`src/rtl/raster_pkg.sv`:
```
// Shared definitions for the raster pixel path.
// Holds pixel field widths, the far-plane depth written on clear, the writer
// state encoding and a saturating-counter helper shared by the writer.
package raster_pkg;

    localparam int DEPTH_W = 2;
    localparam int COLOR_W = 16;
    localparam int COORD_W = 16;

    localparam logic [DEPTH_W-1:0] DEPTH_FAR = 2'b11;

    typedef enum logic [1:0] {
        ST_IDLE  = 2'd0,
        ST_CLEAR = 2'd1,
        ST_READ  = 2'd2,
        ST_TEST  = 2'd3
    } state_t;

    // Statistics counters stick at all-ones instead of wrapping.
    function automatic logic [15:0] sat_inc(input logic [15:0] value);
        return (value == 16'hFFFF) ? value : value + 16'd1;
    endfunction

endpackage

```
`src/rtl/raster_pixel_writer_if.sv`:
```
// Bundle of the pixel writer's signals: clear request, pixel stream
// handshake, frame-done level/pulse, frame buffer memory port and status.
// slave  : the pixel writer (consumes pixels, drives the memory port).
// master : the environment (rasterizer + frame buffer + control).
interface raster_pixel_writer_if #(
    parameter int ADDR_W = 15
);
    import raster_pkg::*;

    logic                in_sig_clear;
    logic [COLOR_W-1:0]  in_clear_color;
    logic                in_pixel_valid;
    logic                out_pixel_ready;
    logic [COORD_W-1:0]  in_pixel_x;
    logic [COORD_W-1:0]  in_pixel_y;
    logic [DEPTH_W-1:0]  in_pixel_depth;
    logic [COLOR_W-1:0]  in_pixel_color;
    logic                in_sig_rasterize_done;
    logic                out_sig_frame_done;
    logic [ADDR_W-1:0]   out_mem_addr;
    logic                out_mem_rd_en;
    logic [DEPTH_W-1:0]  in_mem_depth_rdata;
    logic                out_mem_wr_en;
    logic [DEPTH_W-1:0]  out_mem_wr_depth;
    logic [COLOR_W-1:0]  out_mem_wr_color;
    logic                out_busy;
    logic [15:0]         out_pixels_written;
    logic [15:0]         out_pixels_culled;

    modport slave (
        input  in_sig_clear, in_clear_color, in_pixel_valid, in_pixel_x,
               in_pixel_y, in_pixel_depth, in_pixel_color,
               in_sig_rasterize_done, in_mem_depth_rdata,
        output out_pixel_ready, out_sig_frame_done, out_mem_addr,
               out_mem_rd_en, out_mem_wr_en, out_mem_wr_depth,
               out_mem_wr_color, out_busy, out_pixels_written,
               out_pixels_culled
    );

    modport master (
        output in_sig_clear, in_clear_color, in_pixel_valid, in_pixel_x,
               in_pixel_y, in_pixel_depth, in_pixel_color,
               in_sig_rasterize_done, in_mem_depth_rdata,
        input  out_pixel_ready, out_sig_frame_done, out_mem_addr,
               out_mem_rd_en, out_mem_wr_en, out_mem_wr_depth,
               out_mem_wr_color, out_busy, out_pixels_written,
               out_pixels_culled
    );

endinterface

```
`src/rtl/fb_addr_gen.sv`:
```
// Combinational frame buffer address generator.
// Ports: x, y (screen coordinates) -> addr = y*FB_WIDTH + x and on_screen,
// which is high when the coordinate lies inside the frame buffer. addr is
// only meaningful when on_screen is high, so the truncated multiply-add
// never wraps for the coordinates that are actually used.
module fb_addr_gen
    import raster_pkg::*;
#(
    parameter int FB_WIDTH  = 160,
    parameter int FB_HEIGHT = 120,
    parameter int ADDR_W    = 15
) (
    input  logic [COORD_W-1:0] x,
    input  logic [COORD_W-1:0] y,
    output logic [ADDR_W-1:0]  addr,
    output logic               on_screen
);

    assign on_screen = (x < COORD_W'(FB_WIDTH)) && (y < COORD_W'(FB_HEIGHT));
    assign addr      = ADDR_W'(y) * ADDR_W'(FB_WIDTH) + ADDR_W'(x);

endmodule

```
`src/rtl/raster_pixel_writer.sv`:
```
// Pixel sink behind the edge rasterizer.
// Ports: clock, reset_n (synchronous, active-low) and the slave side of
// raster_pixel_writer_if. Accepts pixels, culls off-screen ones, does a
// read-modify-write depth test (smaller depth is nearer, ties pass), writes
// passing pixels, clears the whole frame buffer on request and converts the
// rasterizer's done level into a single frame-done pulse issued from IDLE,
// i.e. only after the last accepted pixel has retired.
module raster_pixel_writer
    import raster_pkg::*;
#(
    parameter int FB_WIDTH  = 160,
    parameter int FB_HEIGHT = 120,
    parameter int ADDR_W    = 15
) (
    input  logic                  clock,
    input  logic                  reset_n,
    raster_pixel_writer_if.slave  bus
);

    localparam int                FB_PIXELS = FB_WIDTH * FB_HEIGHT;
    localparam logic [ADDR_W-1:0] LAST_ADDR = ADDR_W'(FB_PIXELS - 1);

    state_t               state_q, state_d;
    logic [ADDR_W-1:0]    addr_q, addr_d;
    logic [DEPTH_W-1:0]   depth_q, depth_d;
    logic [COLOR_W-1:0]   color_q, color_d;
    logic [15:0]          written_q, written_d;
    logic [15:0]          culled_q, culled_d;
    logic                 pending_q, pending_d;
    logic                 done_in_q, done_in_d;

    logic [ADDR_W-1:0]    gen_addr;
    logic                 on_screen;
    logic                 pixel_ready;
    logic                 mem_rd_en;
    logic                 mem_wr_en;
    logic [DEPTH_W-1:0]   mem_wr_depth;
    logic [COLOR_W-1:0]   mem_wr_color;
    logic                 frame_done;

    fb_addr_gen #(
        .FB_WIDTH  (FB_WIDTH),
        .FB_HEIGHT (FB_HEIGHT),
        .ADDR_W    (ADDR_W)
    ) u_addr_gen (
        .x         (bus.in_pixel_x),
        .y         (bus.in_pixel_y),
        .addr      (gen_addr),
        .on_screen (on_screen)
    );

    // addr_q doubles as the clear sweep counter; it is also the memory
    // address in every state, which keeps the address at 0 after reset.
    always_comb begin
        state_d      = state_q;
        addr_d       = addr_q;
        depth_d      = depth_q;
        color_d      = color_q;
        written_d    = written_q;
        culled_d     = culled_q;
        done_in_d    = bus.in_sig_rasterize_done;
        pixel_ready  = 1'b0;
        mem_rd_en    = 1'b0;
        mem_wr_en    = 1'b0;
        mem_wr_depth = depth_q;
        mem_wr_color = color_q;
        frame_done   = 1'b0;

        case (state_q)
            ST_IDLE: begin
                pixel_ready = !bus.in_sig_clear;
                frame_done  = pending_q;
                if (bus.in_sig_clear) begin
                    state_d   = ST_CLEAR;
                    addr_d    = '0;
                    written_d = '0;
                    culled_d  = '0;
                end else if (bus.in_pixel_valid) begin
                    if (!on_screen) begin
                        culled_d = sat_inc(culled_q);
                    end else begin
                        addr_d  = gen_addr;
                        depth_d = bus.in_pixel_depth;
                        color_d = bus.in_pixel_color;
                        state_d = ST_READ;
                    end
                end
            end
            ST_READ: begin
                mem_rd_en = 1'b1;
                state_d   = ST_TEST;
            end
            ST_TEST: begin
                // Stored depth arrives one cycle after the read strobe.
                if (depth_q <= bus.in_mem_depth_rdata) begin
                    mem_wr_en = 1'b1;
                    written_d = sat_inc(written_q);
                end else begin
                    culled_d = sat_inc(culled_q);
                end
                state_d = ST_IDLE;
            end
            ST_CLEAR: begin
                mem_wr_en    = 1'b1;
                mem_wr_depth = DEPTH_FAR;
                mem_wr_color = bus.in_clear_color;
                if (addr_q == LAST_ADDR) begin
                    state_d = ST_IDLE;
                end else begin
                    addr_d = addr_q + 1'b1;
                end
            end
            default: state_d = ST_IDLE;
        endcase

        // A new rising edge wins over the clear caused by this cycle's pulse.
        pending_d = (pending_q && !frame_done) ||
                    (bus.in_sig_rasterize_done && !done_in_q);
    end

    always_ff @(posedge clock) begin
        if (!reset_n) begin
            state_q   <= ST_IDLE;
            addr_q    <= '0;
            depth_q   <= '0;
            color_q   <= '0;
            written_q <= '0;
            culled_q  <= '0;
            pending_q <= 1'b0;
            done_in_q <= 1'b0;
        end else begin
            state_q   <= state_d;
            addr_q    <= addr_d;
            depth_q   <= depth_d;
            color_q   <= color_d;
            written_q <= written_d;
            culled_q  <= culled_d;
            pending_q <= pending_d;
            done_in_q <= done_in_d;
        end
    end

    assign bus.out_pixel_ready    = pixel_ready;
    assign bus.out_sig_frame_done = frame_done;
    assign bus.out_mem_addr       = addr_q;
    assign bus.out_mem_rd_en      = mem_rd_en;
    assign bus.out_mem_wr_en      = mem_wr_en;
    assign bus.out_mem_wr_depth   = mem_wr_depth;
    assign bus.out_mem_wr_color   = mem_wr_color;
    assign bus.out_busy           = (state_q != ST_IDLE);
    assign bus.out_pixels_written = written_q;
    assign bus.out_pixels_culled  = culled_q;

endmodule
```
`src/flat_wrapper.sv`:
```
// flat-port wrapper written by rule: the top's interface ports become plain ports
module raster_pixel_writer_flat import raster_pkg::*;
#(
    parameter int FB_WIDTH  = 160,
    parameter int FB_HEIGHT = 120,
    parameter int ADDR_W    = 15
)
  (clock, reset_n, bus_in_sig_clear, bus_in_clear_color, bus_in_pixel_valid, bus_in_pixel_x, bus_in_pixel_y, bus_in_pixel_depth, bus_in_pixel_color, bus_in_sig_rasterize_done, bus_in_mem_depth_rdata, bus_out_pixel_ready, bus_out_sig_frame_done, bus_out_mem_addr, bus_out_mem_rd_en, bus_out_mem_wr_en, bus_out_mem_wr_depth, bus_out_mem_wr_color, bus_out_busy, bus_out_pixels_written, bus_out_pixels_culled);
  raster_pixel_writer_if #(.ADDR_W(ADDR_W)) bus_i ();
  input  logic clock;
  input  logic reset_n;
  input wire logic [$bits(bus_i.in_sig_clear)-1:0] bus_in_sig_clear;
  input wire logic [$bits(bus_i.in_clear_color)-1:0] bus_in_clear_color;
  input wire logic [$bits(bus_i.in_pixel_valid)-1:0] bus_in_pixel_valid;
  input wire logic [$bits(bus_i.in_pixel_x)-1:0] bus_in_pixel_x;
  input wire logic [$bits(bus_i.in_pixel_y)-1:0] bus_in_pixel_y;
  input wire logic [$bits(bus_i.in_pixel_depth)-1:0] bus_in_pixel_depth;
  input wire logic [$bits(bus_i.in_pixel_color)-1:0] bus_in_pixel_color;
  input wire logic [$bits(bus_i.in_sig_rasterize_done)-1:0] bus_in_sig_rasterize_done;
  input wire logic [$bits(bus_i.in_mem_depth_rdata)-1:0] bus_in_mem_depth_rdata;
  output wire logic [$bits(bus_i.out_pixel_ready)-1:0] bus_out_pixel_ready;
  output wire logic [$bits(bus_i.out_sig_frame_done)-1:0] bus_out_sig_frame_done;
  output wire logic [$bits(bus_i.out_mem_addr)-1:0] bus_out_mem_addr;
  output wire logic [$bits(bus_i.out_mem_rd_en)-1:0] bus_out_mem_rd_en;
  output wire logic [$bits(bus_i.out_mem_wr_en)-1:0] bus_out_mem_wr_en;
  output wire logic [$bits(bus_i.out_mem_wr_depth)-1:0] bus_out_mem_wr_depth;
  output wire logic [$bits(bus_i.out_mem_wr_color)-1:0] bus_out_mem_wr_color;
  output wire logic [$bits(bus_i.out_busy)-1:0] bus_out_busy;
  output wire logic [$bits(bus_i.out_pixels_written)-1:0] bus_out_pixels_written;
  output wire logic [$bits(bus_i.out_pixels_culled)-1:0] bus_out_pixels_culled;
  assign bus_i.in_sig_clear = bus_in_sig_clear;
  assign bus_i.in_clear_color = bus_in_clear_color;
  assign bus_i.in_pixel_valid = bus_in_pixel_valid;
  assign bus_i.in_pixel_x = bus_in_pixel_x;
  assign bus_i.in_pixel_y = bus_in_pixel_y;
  assign bus_i.in_pixel_depth = bus_in_pixel_depth;
  assign bus_i.in_pixel_color = bus_in_pixel_color;
  assign bus_i.in_sig_rasterize_done = bus_in_sig_rasterize_done;
  assign bus_i.in_mem_depth_rdata = bus_in_mem_depth_rdata;
  assign bus_out_pixel_ready = bus_i.out_pixel_ready;
  assign bus_out_sig_frame_done = bus_i.out_sig_frame_done;
  assign bus_out_mem_addr = bus_i.out_mem_addr;
  assign bus_out_mem_rd_en = bus_i.out_mem_rd_en;
  assign bus_out_mem_wr_en = bus_i.out_mem_wr_en;
  assign bus_out_mem_wr_depth = bus_i.out_mem_wr_depth;
  assign bus_out_mem_wr_color = bus_i.out_mem_wr_color;
  assign bus_out_busy = bus_i.out_busy;
  assign bus_out_pixels_written = bus_i.out_pixels_written;
  assign bus_out_pixels_culled = bus_i.out_pixels_culled;
  raster_pixel_writer #(.FB_WIDTH(FB_WIDTH), .FB_HEIGHT(FB_HEIGHT), .ADDR_W(ADDR_W)) u_core (.clock(clock), .reset_n(reset_n), .bus(bus_i));
endmodule
```
`config.mk`:
```
export PLATFORM = ihp-sg13g2
export DESIGN_NAME = raster_pixel_writer_flat
export DESIGN_NICKNAME = d
export VERILOG_FILES = /design/src/rtl/raster_pkg.sv /design/src/rtl/raster_pixel_writer_if.sv /design/src/rtl/fb_addr_gen.sv /design/src/rtl/raster_pixel_writer.sv /design/src/flat_wrapper.sv
export SDC_FILE = /design/constraint.sdc
export NUM_CORES = 1
export LEC_CHECK = 0
export BUFFER_PORTS_ARGS = -buffer_cell sg13g2_buf_2
export CORE_UTILIZATION = 40
export CTS_CLUSTER_SIZE = 8
export DETAILED_ROUTE_END_ITERATION = 8
export GPL_TIMING_DRIVEN = 0
export MAX_ROUTING_LAYER = Metal4
export PLACE_DENSITY = 0.69
export SLEW_MARGIN = 20
export SYNTH_ARGS = -nofsm -noshare
export SYNTH_HDL_FRONTEND = slang
export SYNTH_SLANG_ARGS = --single-unit
export TNS_END_PERCENT = 20
```
`constraint.sdc`:
```
create_clock -name clock -period 4.7 [get_ports clock]
set_clock_uncertainty 0.2 [all_clocks]
set_input_delay 1.175 -clock clock [delete_from_list [all_inputs] [get_ports clock]]
set_output_delay 1.175 -clock clock [all_outputs]
set_load 0.03 [all_outputs]
```
==> flow_summary.toml, run 1 <==
[run_status]
status = "finished, violations left"
violations = "max-fanout violations"

[placement]
dpl.cell_count = 868
placed_area_um2 = 10900
gp_congestion = 0.700
pre_cts_ws_ns = 1.12
port_buffers = 134
dp_hpwl_mm = 17.2

[timing]
rsz0062_at_grt = "no"
worstMarginPinSlew_ns = 0.365
final.setup.tns_ns = 0
relSlewSlack = 0.854
finalSetupViolCount = 0
finalCriticalPeriod_ns = 3.38
drv_fanout = 1
drv_slew = 0
whs_ns = 0.103
worst_slack_ns = 1.32
period_share = 0.718
hold_viol = 0
fmax_ghz = 0.296

[setup_path]
worst_setup_path_start_kind = "flip-flop"
cp_num_buf_inv = 8
critPathTopFamily = "buffers and inverters"
critPathMaxFanout = 8
reg2reg_slack_ns = 2.40
critical_path_class = "flip-flop to primary output"
max_stage_delay_ns = 0.22
end_kind = "primary output"
critPathArrivalTime_ns = 2.00
path_cells = "buf_2 > nand2b_1 > buf_1 > buf_1 > buf_1 > buf_1 > buf_1 > buf_1 > mux2_1 > buf_2"
crit_top_cell = "buf_1"
crit_path_top_delay_cell = "buf_1"
cp.required_ns = 3.32

[floorplan]
nWellTaps = 0
io_pins = 143
fp.dieH_um = 185
die_w_um = 185
row_count = 39
core_area_um2 = 22000
floorplan.initialDensity = 0.407
die_area_um2 = 34100

[clocking]
postCtsSetupRepairBufs = 0
cts_tree = "done"
clock_path_buffers = 2
numClockSinks = 69
hold_buffers = 0
cts_resized = 0
clk_pin_slew_worst_paths_ns = 0.03
root_buffer = "buf_8"
insertion_delay_ns = 0.30
numCtsBuffers = 17
h-tree-depth = 4

[power]
switching_share = 0.199
p_sw_mw = 0.354
power.internal_mw = 1.43
irDropWorstVdd_mv = 4.18
power.leakage_nw = 702
p_clk_frac = 0.411
p_seq_frac = 0.460
p_comb_frac = 0.129
total_power_mw = 1.78
power.density_nw_per_um2 = 152

[global_route]
overflow = 0
grt_max_degree = 17
antenna_found_initial = 0
track_usage = 0.115
grt_pass1_wl_mm = 32.5
grt_pass1_vias = 4965

[final_layout]
fin_cells = 896
post-route-util = 0.532
diodes = 0
drive_above_1_share = 0.208
finalInstanceArea_um2 = 11700
layout_commonest_cell = "buf_2"
area_delta_synth_final_pct = 30.8
final_cell_mix = "144 x buf_2, 69 x dfrbpq_1, 69 x tiehi, 68 x o21ai_1, 62 x nor2_1"
final_nets = 960

[synth]
yosysWarnings = 1
synthFlopType = "dfrbpq_1"
synth_top_area_cell = "dfrbpq_1"
synth.yosys.seq_area_share = 0.378
netlist_area_um2 = 8950
ys_ff_latch = 69
synth.top_cells.by_area = "dfrbpq_1 38%, o21ai_1 6.9%, a21oi_1 5.7%"
avgSynthCellArea_um2 = 14.1
synth.top_cell.area_share = 0.378
netlist-cell-type-count = 35
synthCells = 633

[route]
wl_metal4_um = 570
post_drt_wl_per_cell_um = 23.6
wl_metal2_mm = 11.7
avgViaCountPerCell = 5.53
drtAntennaViolNets = 0
drt-pass1-iter-count = 4
wl_metal3_mm = 8.85
first_iter_violations = 255
dr_total_vias = 4957
drt_wl_total_mm = 21.1
post-route-drc-count = 0

[worst_hold_path]
hold_path.class = "flip-flop to flip-flop"

[flow_run]
drv_cap = 0
worst reg2reg max path: cells and delay by family, from the launching register on:
family	cells	stage delay (ns)
AO/OA/AOI/OAI	4	0.38
buffers and inverters	8	1.15
flip-flops	1	0.16
AND/OR/NAND/NOR	2	0.27
logic make-up after synthesis:
logic type	Yosys count	synth area share
and+or+nand+nor	250	0.248
AOI/OAI and AO/OA	187	0.209
buffers and inverters	78	0.0801
DFF	69	0.378
xor gates and xnor gates	31	0.0503
muxes	17	0.0345
other	1	0.000811
layer usage:
metal,vias up,share of wire,track usage
Metal1,2704,-,-
Metal2,2175,0.55,0.215
Metal3,78,0.42,0.126
Metal4,0,0.027,0.00105
Metal5,-,0,-
cell usage after synthesis, drive strengths merged, types with 5 or more instances:
| library cell | instances |
|---|---|
| a21oi | 58 |
| xnor2 | 24 |
| and3 | 10 |
| nand3b | 5 |
| nand3 | 15 |
| dfrbpq | 69 |
| nand4 | 11 |
| or2 | 6 |
| buf | 46 |
| mux2 | 17 |
| nor2b | 16 |
| nand2 | 48 |
| a221oi | 6 |
| and2 | 16 |
| o21ai | 68 |
| nor2 | 63 |
| nor4 | 9 |
| inv | 32 |
| a22oi | 36 |
| a21o | 19 |
| nor3 | 18 |
| nand2b | 30 |
| xor2 | 7 |
power by group through the flow:
stage,logic (mW),registers (mW),clock network (mW)
2_1_floorplan,0.146,0.836,0
3_3_place_gp,0.221,0.827,0
3_5_place_dp,0.229,0.827,0
4_1_cts,0.230,0.820,0.745
5_1_grt,0.253,0.822,0.771
6_report,0.229,0.820,0.732
flip-flops by register name, summed over array words and instances, names as in the netlist:
signal and cells:
u_core.bus.out_pixels_culled 16, u_core.bus.out_pixels_written 16, u_core.color_q 16, u_core.bus.out_mem_addr 15
u_core.depth_q 2, u_core.state_q 2, u_core.done_in_q 1, u_core.pending_q 1
layout make-up:
cell class,instances,area [µm²]
Buffer,46,543
Clock buffer,17,749
Clock inverter,11,59.9
Fill cell,1325,10300
Inverter,32,174
Multi-Input combinational cell,485,4850
Sequential cell,69,3380
Tie cell,69,501
Timing Repair Buffer,167,1460
worst paths after layout:
kind | from | end | cells after the start
worst min-delay path | u_core.color_q[6] | u_core.color_q[6] | 2
worst max-delay path | u_core.state_q[1] | bus_out_mem_wr_color[8] | 10
worst max register to register | u_core.state_q[0] | u_core.bus.out_pixels_culled[3] | 14
worst min register to register | u_core.color_q[6] | u_core.color_q[6] | 2
(Power assumes the default switching activity.)
==> inputs of run 2 (changes only) <==
Settings changed: ABC_AREA set to 1, PLACE_DENSITY 0.69 to 0.72.
Clock period 4.7 ns to 3 ns, I/O delays scaled along.
==> flow_summary.toml, run 2 <==
[synth]
synth.yosys.seq_area_share = 0.411
synth.top_cell.area_share = 0.411
avgSynthCellArea_um2 = 13.2
yosysWarnings = 1
ys_ff_latch = 69
synth_top_area_cell = "dfrbpq_1"
netlist_area_um2 = 8230
synth.top_cells.by_area = "dfrbpq_1 41%, a21oi_1 10%, o21ai_1 9.8%"
synthFlopType = "dfrbpq_1"
synthCells = 625
netlist-cell-type-count = 30
synth_common_cells = "91 x a21oi_1, 91 x nand2_1, 89 x o21ai_1, 83 x inv_1, 69 x dfrbpq_1"

[placement]
port_buffers = 141
placed_area_um2 = 10200
pre_cts_ws_ns = 0.247
dp_hpwl_mm = 15.7
dpl.cell_count = 858
gp_congestion = 0.723

[setup_path]
end_kind = "primary output"
ff2ff_path_depth = 22
critical_path_class = "flip-flop to primary output"
critPathMaxFanout = 8
cp.required_ns = 2.05
critPathArrivalTime_ns = 1.76
worst_setup_path_start_kind = "flip-flop"

[floorplan]
io_pins = 143
floorplan.initialDensity = 0.411
fp.dieH_um = 178
row_count = 37
die_w_um = 178
nWellTaps = 0
core_area_um2 = 20000
die_area_um2 = 31800

[timing]
period_share = 0.903
finalSetupViolCount = 0
relSlewSlack = 0.824
drv_slew = 0
final.setup.tns_ns = 0
hold_viol = 0
drv_fanout = 1
whs_ns = 0.0641
finalCriticalPeriod_ns = 2.71
worstMarginPinSlew_ns = 0.440
rsz0062_at_grt = "no"
fmax_ghz = 0.369
worst_slack_ns = 0.292

[clocking]
cts_tree = "done"
h-tree-depth = 4
insertion_delay_ns = 0.30
root_buffer = "buf_8"
numCtsBuffers = 17
numClockSinks = 69
clk_pin_slew_worst_paths_ns = 0.03
postCtsSetupRepairBufs = 0
clock_path_buffers = 2
hold_buffers = 0
cts_resized = 0

[route]
avgViaCountPerCell = 5.12
drt_wl_total_mm = 19.0
dr_total_vias = 4534
first_iter_violations = 166
post-route-drc-count = 0
drtAntennaViolNets = 0
drt-pass1-iter-count = 4
post_drt_wl_per_cell_um = 21.5

[final_layout]
final_nets = 950
finalInstanceArea_um2 = 11000
layout_commonest_cell = "buf_2"
fin_cells = 886
drive_above_1_share = 0.226
final_cell_mix = "141 x buf_2, 94 x inv_1, 91 x nand2_1, 91 x a21oi_1, 89 x o21ai_1"
post-route-util = 0.549
diodes = 0
area_delta_synth_final_pct = 33.5

[worst_hold_path]
hold_path.class = "flip-flop to flip-flop"
holdPathStages = 1

[run_status]
violations = "max-fanout violations"
status = "finished, violations left"

[power]
p_seq_frac = 0.449
p_sw_mw = 0.690
total_power_mw = 2.99
power.internal_mw = 2.30
power.leakage_nw = 628
irDropWorstVdd_mv = 5.90
power.density_nw_per_um2 = 272
switching_share = 0.231
p_comb_frac = 0.169
p_clk_frac = 0.382

[flow_run]
drv_cap = 0

[global_route]
overflow = 0
track_usage = 0.114
antenna_found_initial = 0
grt_max_degree = 17
grt_pass1_vias = 4796
grt_pass1_wl_mm = 30.0
## run 2: final timing paths
| kind | endpoint | slack, ns | from |
|---|---|---|---|
| max | bus_out_mem_wr_color[14] | 0.29 | u_core.state_q[0] |
| min | u_core.pending_q | 0.06 | u_core.done_in_q |
| max reg2reg | u_core.bus.out_pixels_written[6] | 0.44 | u_core.bus.out_pixels_written[0] |
| min reg2reg | u_core.pending_q | 0.06 | u_core.done_in_q |
## run 2: worst max-delay path, cell delays in order (launching register included)
cell	delay, ns
dfrbpq_1	0.23
inv_1	0.05
nor2_1	0.18
buf_1	0.15
buf_1	0.20
buf_1	0.18
buf_1	0.21
nand2_1	0.08
o21ai_1	0.06
buf_2	0.15
## run 2: power by group through the flow
stage               Combinational (mW)  Sequential (mW)  Clock (mW)
floorplan                        0.287             1.39           0
global placement                 0.490             1.35           0
detailed placement               0.509             1.35           0
CTS                              0.511             1.34        1.16
global route                     0.567             1.35        1.21
finish                           0.506             1.34        1.14
## run 2: metal layers
metal	vias up	routed length (µm)	global-route usage
Metal1	2542	-	-
Metal5	-	0	-
Metal3	45	9030	0.137
Metal2	1947	9820	0.197
Metal4	0	197	0
## run 2: kinds of logic after synthesis
kind of cell / share of synthesized area
flip-flops: 0.411
buffers and inverters: 0.0930
AND/OR/NAND/NOR: 0.216
XOR/XNOR: 0.0600
other: 0.000882
AO/OA/AOI/OAI: 0.219
## run 2: cell type report
type                            count  area, µm²
Buffer                             25        292
Clock buffer                       17        749
Clock inverter                     11       59.9
Fill cell                        1160       9020
Inverter                           86        474
Multi-Input combinational cell    444       4080
Sequential cell                    69       3380
Tie cell                           69        501
Timing Repair Buffer              165       1450
==> inputs of run 3 (changes only) <==
Settings changed: SYNTH_HIERARCHICAL set to 1.
==> flow_summary.toml, run 3 <==
[final_layout]
area_delta_synth_final_pct = 31.3
drive_above_1_share = 0.234
layout_commonest_cell = "buf_2"
multiInputGateArea_um2 = 4550
final_nets = 994
fillers = 1252
ff_latch_area_um2 = 3380
final_cell_mix = "136 x buf_2, 124 x nand2_1, 86 x inv_1, 76 x a21oi_1"
diodes = 0
post-route-util = 0.540

[setup_path]
ff2ff_path_depth = 14
critPathArrivalTime_ns = 1.64
max_stage_delay_ns = 0.22
cp.required_ns = 2.05
cp_num_buf_inv = 6
worst_setup_path_start_kind = "flip-flop"
critPathTopFamily = "buffers and inverters"
rr_endpoint = "u_core/bus.out_pixels_written[5]"
critPathMaxFanout = 8
crit_top_cell = "buf_1"
critical_path_class = "flip-flop to primary output"
reg2reg_slack_ns = 0.58
crit_path_top_delay_cell = "buf_1"
end_kind = "primary output"
r2r_start = "u_core/bus.out_pixels_written[1]"
path_cells = "inv_1 > nor2_1 > buf_1 > buf_1 > buf_1 > buf_1 > nand2_1 > o21ai_1 > buf_2"

[placement]
dp_hpwl_mm = 16.0
gp_congestion = 0.686
port_buffers = 135
pre_cts_ws_ns = 0.234

[global_route]
antenna_found_initial = 0
grt_pass1_vias = 4849
track_usage = 0.110
overflow = 0
grt_pass1_wl_mm = 30.4
grt_max_degree = 17

[timing]
worstMarginPinSlew_ns = 0.341
hold_viol = 0
relSlewSlack = 0.864
finalCriticalPeriod_ns = 2.59
drv_fanout = 1
finalSetupViolCount = 0
final.setup.tns_ns = 0
rsz0062_at_grt = "no"
drv_slew = 0
period_share = 0.864
fmax_ghz = 0.386
worst_slack_ns = 0.409

[route]
drtAntennaViolNets = 0
post_drt_wl_per_cell_um = 21.1
avgViaCountPerCell = 5.10
first_iter_violations = 231
wl_metal2_mm = 10.5
wl_metal3_mm = 8.91
wl_metal4_um = 174
drt-pass1-iter-count = 4
drt_wl_total_mm = 19.6
post-route-drc-count = 0
dr_total_vias = 4744

[clocking]
h-tree-depth = 4
cts_tree = "done"
cts_resized = 0
insertion_delay_ns = 0.31
root_buffer = "buf_8"
postCtsSetupRepairBufs = 0
clock_path_buffers = 2
numCtsBuffers = 17
numClockSinks = 69
hold_buffers = 0
clk_pin_slew_worst_paths_ns = 0.03

[floorplan]
io_pins = 143
nWellTaps = 0
core_area_um2 = 21100
fp.dieH_um = 182
die_w_um = 182
floorplan.initialDensity = 0.411
row_count = 38
die_area_um2 = 33200

[synth]
synthCells = 673
ys_ff_latch = 69
netlist-cell-type-count = 29
synth_top_area_cell = "dfrbpq_1"
synthFlopType = "dfrbpq_1"
synth.yosys.seq_area_share = 0.390
avgSynthCellArea_um2 = 12.9
synth_common_cells = "124 x nand2_1, 76 x a21oi_1, 75 x inv_1, 69 x dfrbpq_1, 60 x nor2_1"
yosysMostFrequentCell = "nand2_1"
netlist_area_um2 = 8680
yosysWarnings = 5
synth.top_cell.area_share = 0.390
synth.top_cells.by_area = "dfrbpq_1 39%, nand2_1 10%, a21oi_1 7.9%"

[power]
power.density_nw_per_um2 = 258
irDropWorstVdd_mv = 4.47
power.leakage_nw = 667

[run_status]
status = "finished, violations left"
violations = "max-fanout violations"

[worst_hold_path]
hold_path.class = "flip-flop to flip-flop"
holdPathStages = 1
hold_path.startpoint = "u_core/done_in_q"
holdPathEnd = "u_core/pending_q"

[flow_run]
drv_cap = 0
==> run 3: cell families after synthesis <==
logic type / Yosys count / synth area share
DFF: 69 / 0.390
other: 1 / 0.000836
xor gates and xnor gates: 39 / 0.0652
and+or+nand+nor: 305 / 0.298
AOI/OAI and AO/OA: 150 / 0.162
buffers and inverters: 109 / 0.0849
==> run 3: worst max path at each step <==
stage | from | end | slack, ns | cells after the start
6_report | u_core/state_q[0] | bus_out_mem_wr_color[11] | 0.41 | 9
5_1_grt | u_core/state_q[0] | bus_out_mem_wr_color[11] | 0.24 | 9
4_1_cts | u_core/state_q[0] | bus_out_mem_wr_color[11] | 0.37 | 9
3_5_place_dp | bus_in_pixel_x[15] | u_core/bus.out_mem_addr[7] | 0.23 | 12
3_3_place_gp | bus_in_pixel_x[15] | u_core/bus.out_mem_addr[14] | 0.32 | 11
2_1_floorplan | bus_in_pixel_x[5] | u_core/bus.out_mem_addr[14] | 0.82 | 16
==> run 3: where the power goes <==
group | total [mW] | internal, mW | switching [mW]
logic | 0.454 | 0.173 | 0.281
clock network | 1.15 | 0.809 | 0.343
registers | 1.33 | 1.30 | 0.0287
==> run 3: area by class of cell <==
cell class,instances,share of cell area
Buffer,33,0.0282
Sequential cell,69,0.297
Inverter,76,0.0365
Clock inverter,11,0.00525
Clock buffer,17,0.0658
Multi-Input combinational cell,494,0.400
Timing Repair Buffer,161,0.124
Tie cell,69,0.0439
==> run 3: stage by stage <==
| step | hold WS (ns) | power [mW] | instance area, µm² | instances |
|---|---|---|---|---|
| finish | 0.0700 | 2.94 | 11400 | 930 |
| floorplan | 0.0449 | 1.64 | 9170 | 741 |
| global placement | 0.0499 | 1.78 | 10400 | 876 |
| global route | 0.0736 | 3.05 | 11400 | 930 |
| CTS | 0.0699 | 2.95 | 11400 | 930 |
| detailed placement | 0.0629 | 1.80 | 10600 | 902 |
==> run 3: routing by layer <==
layer / share of wire / track usage / up-vias
Metal3: 0.45 / 0.129 / 52
Metal1: - / - / 2664
Metal2: 0.54 / 0.196 / 2028
Metal4: 0.0089 / 0 / 0
Metal5: 0 / - / -
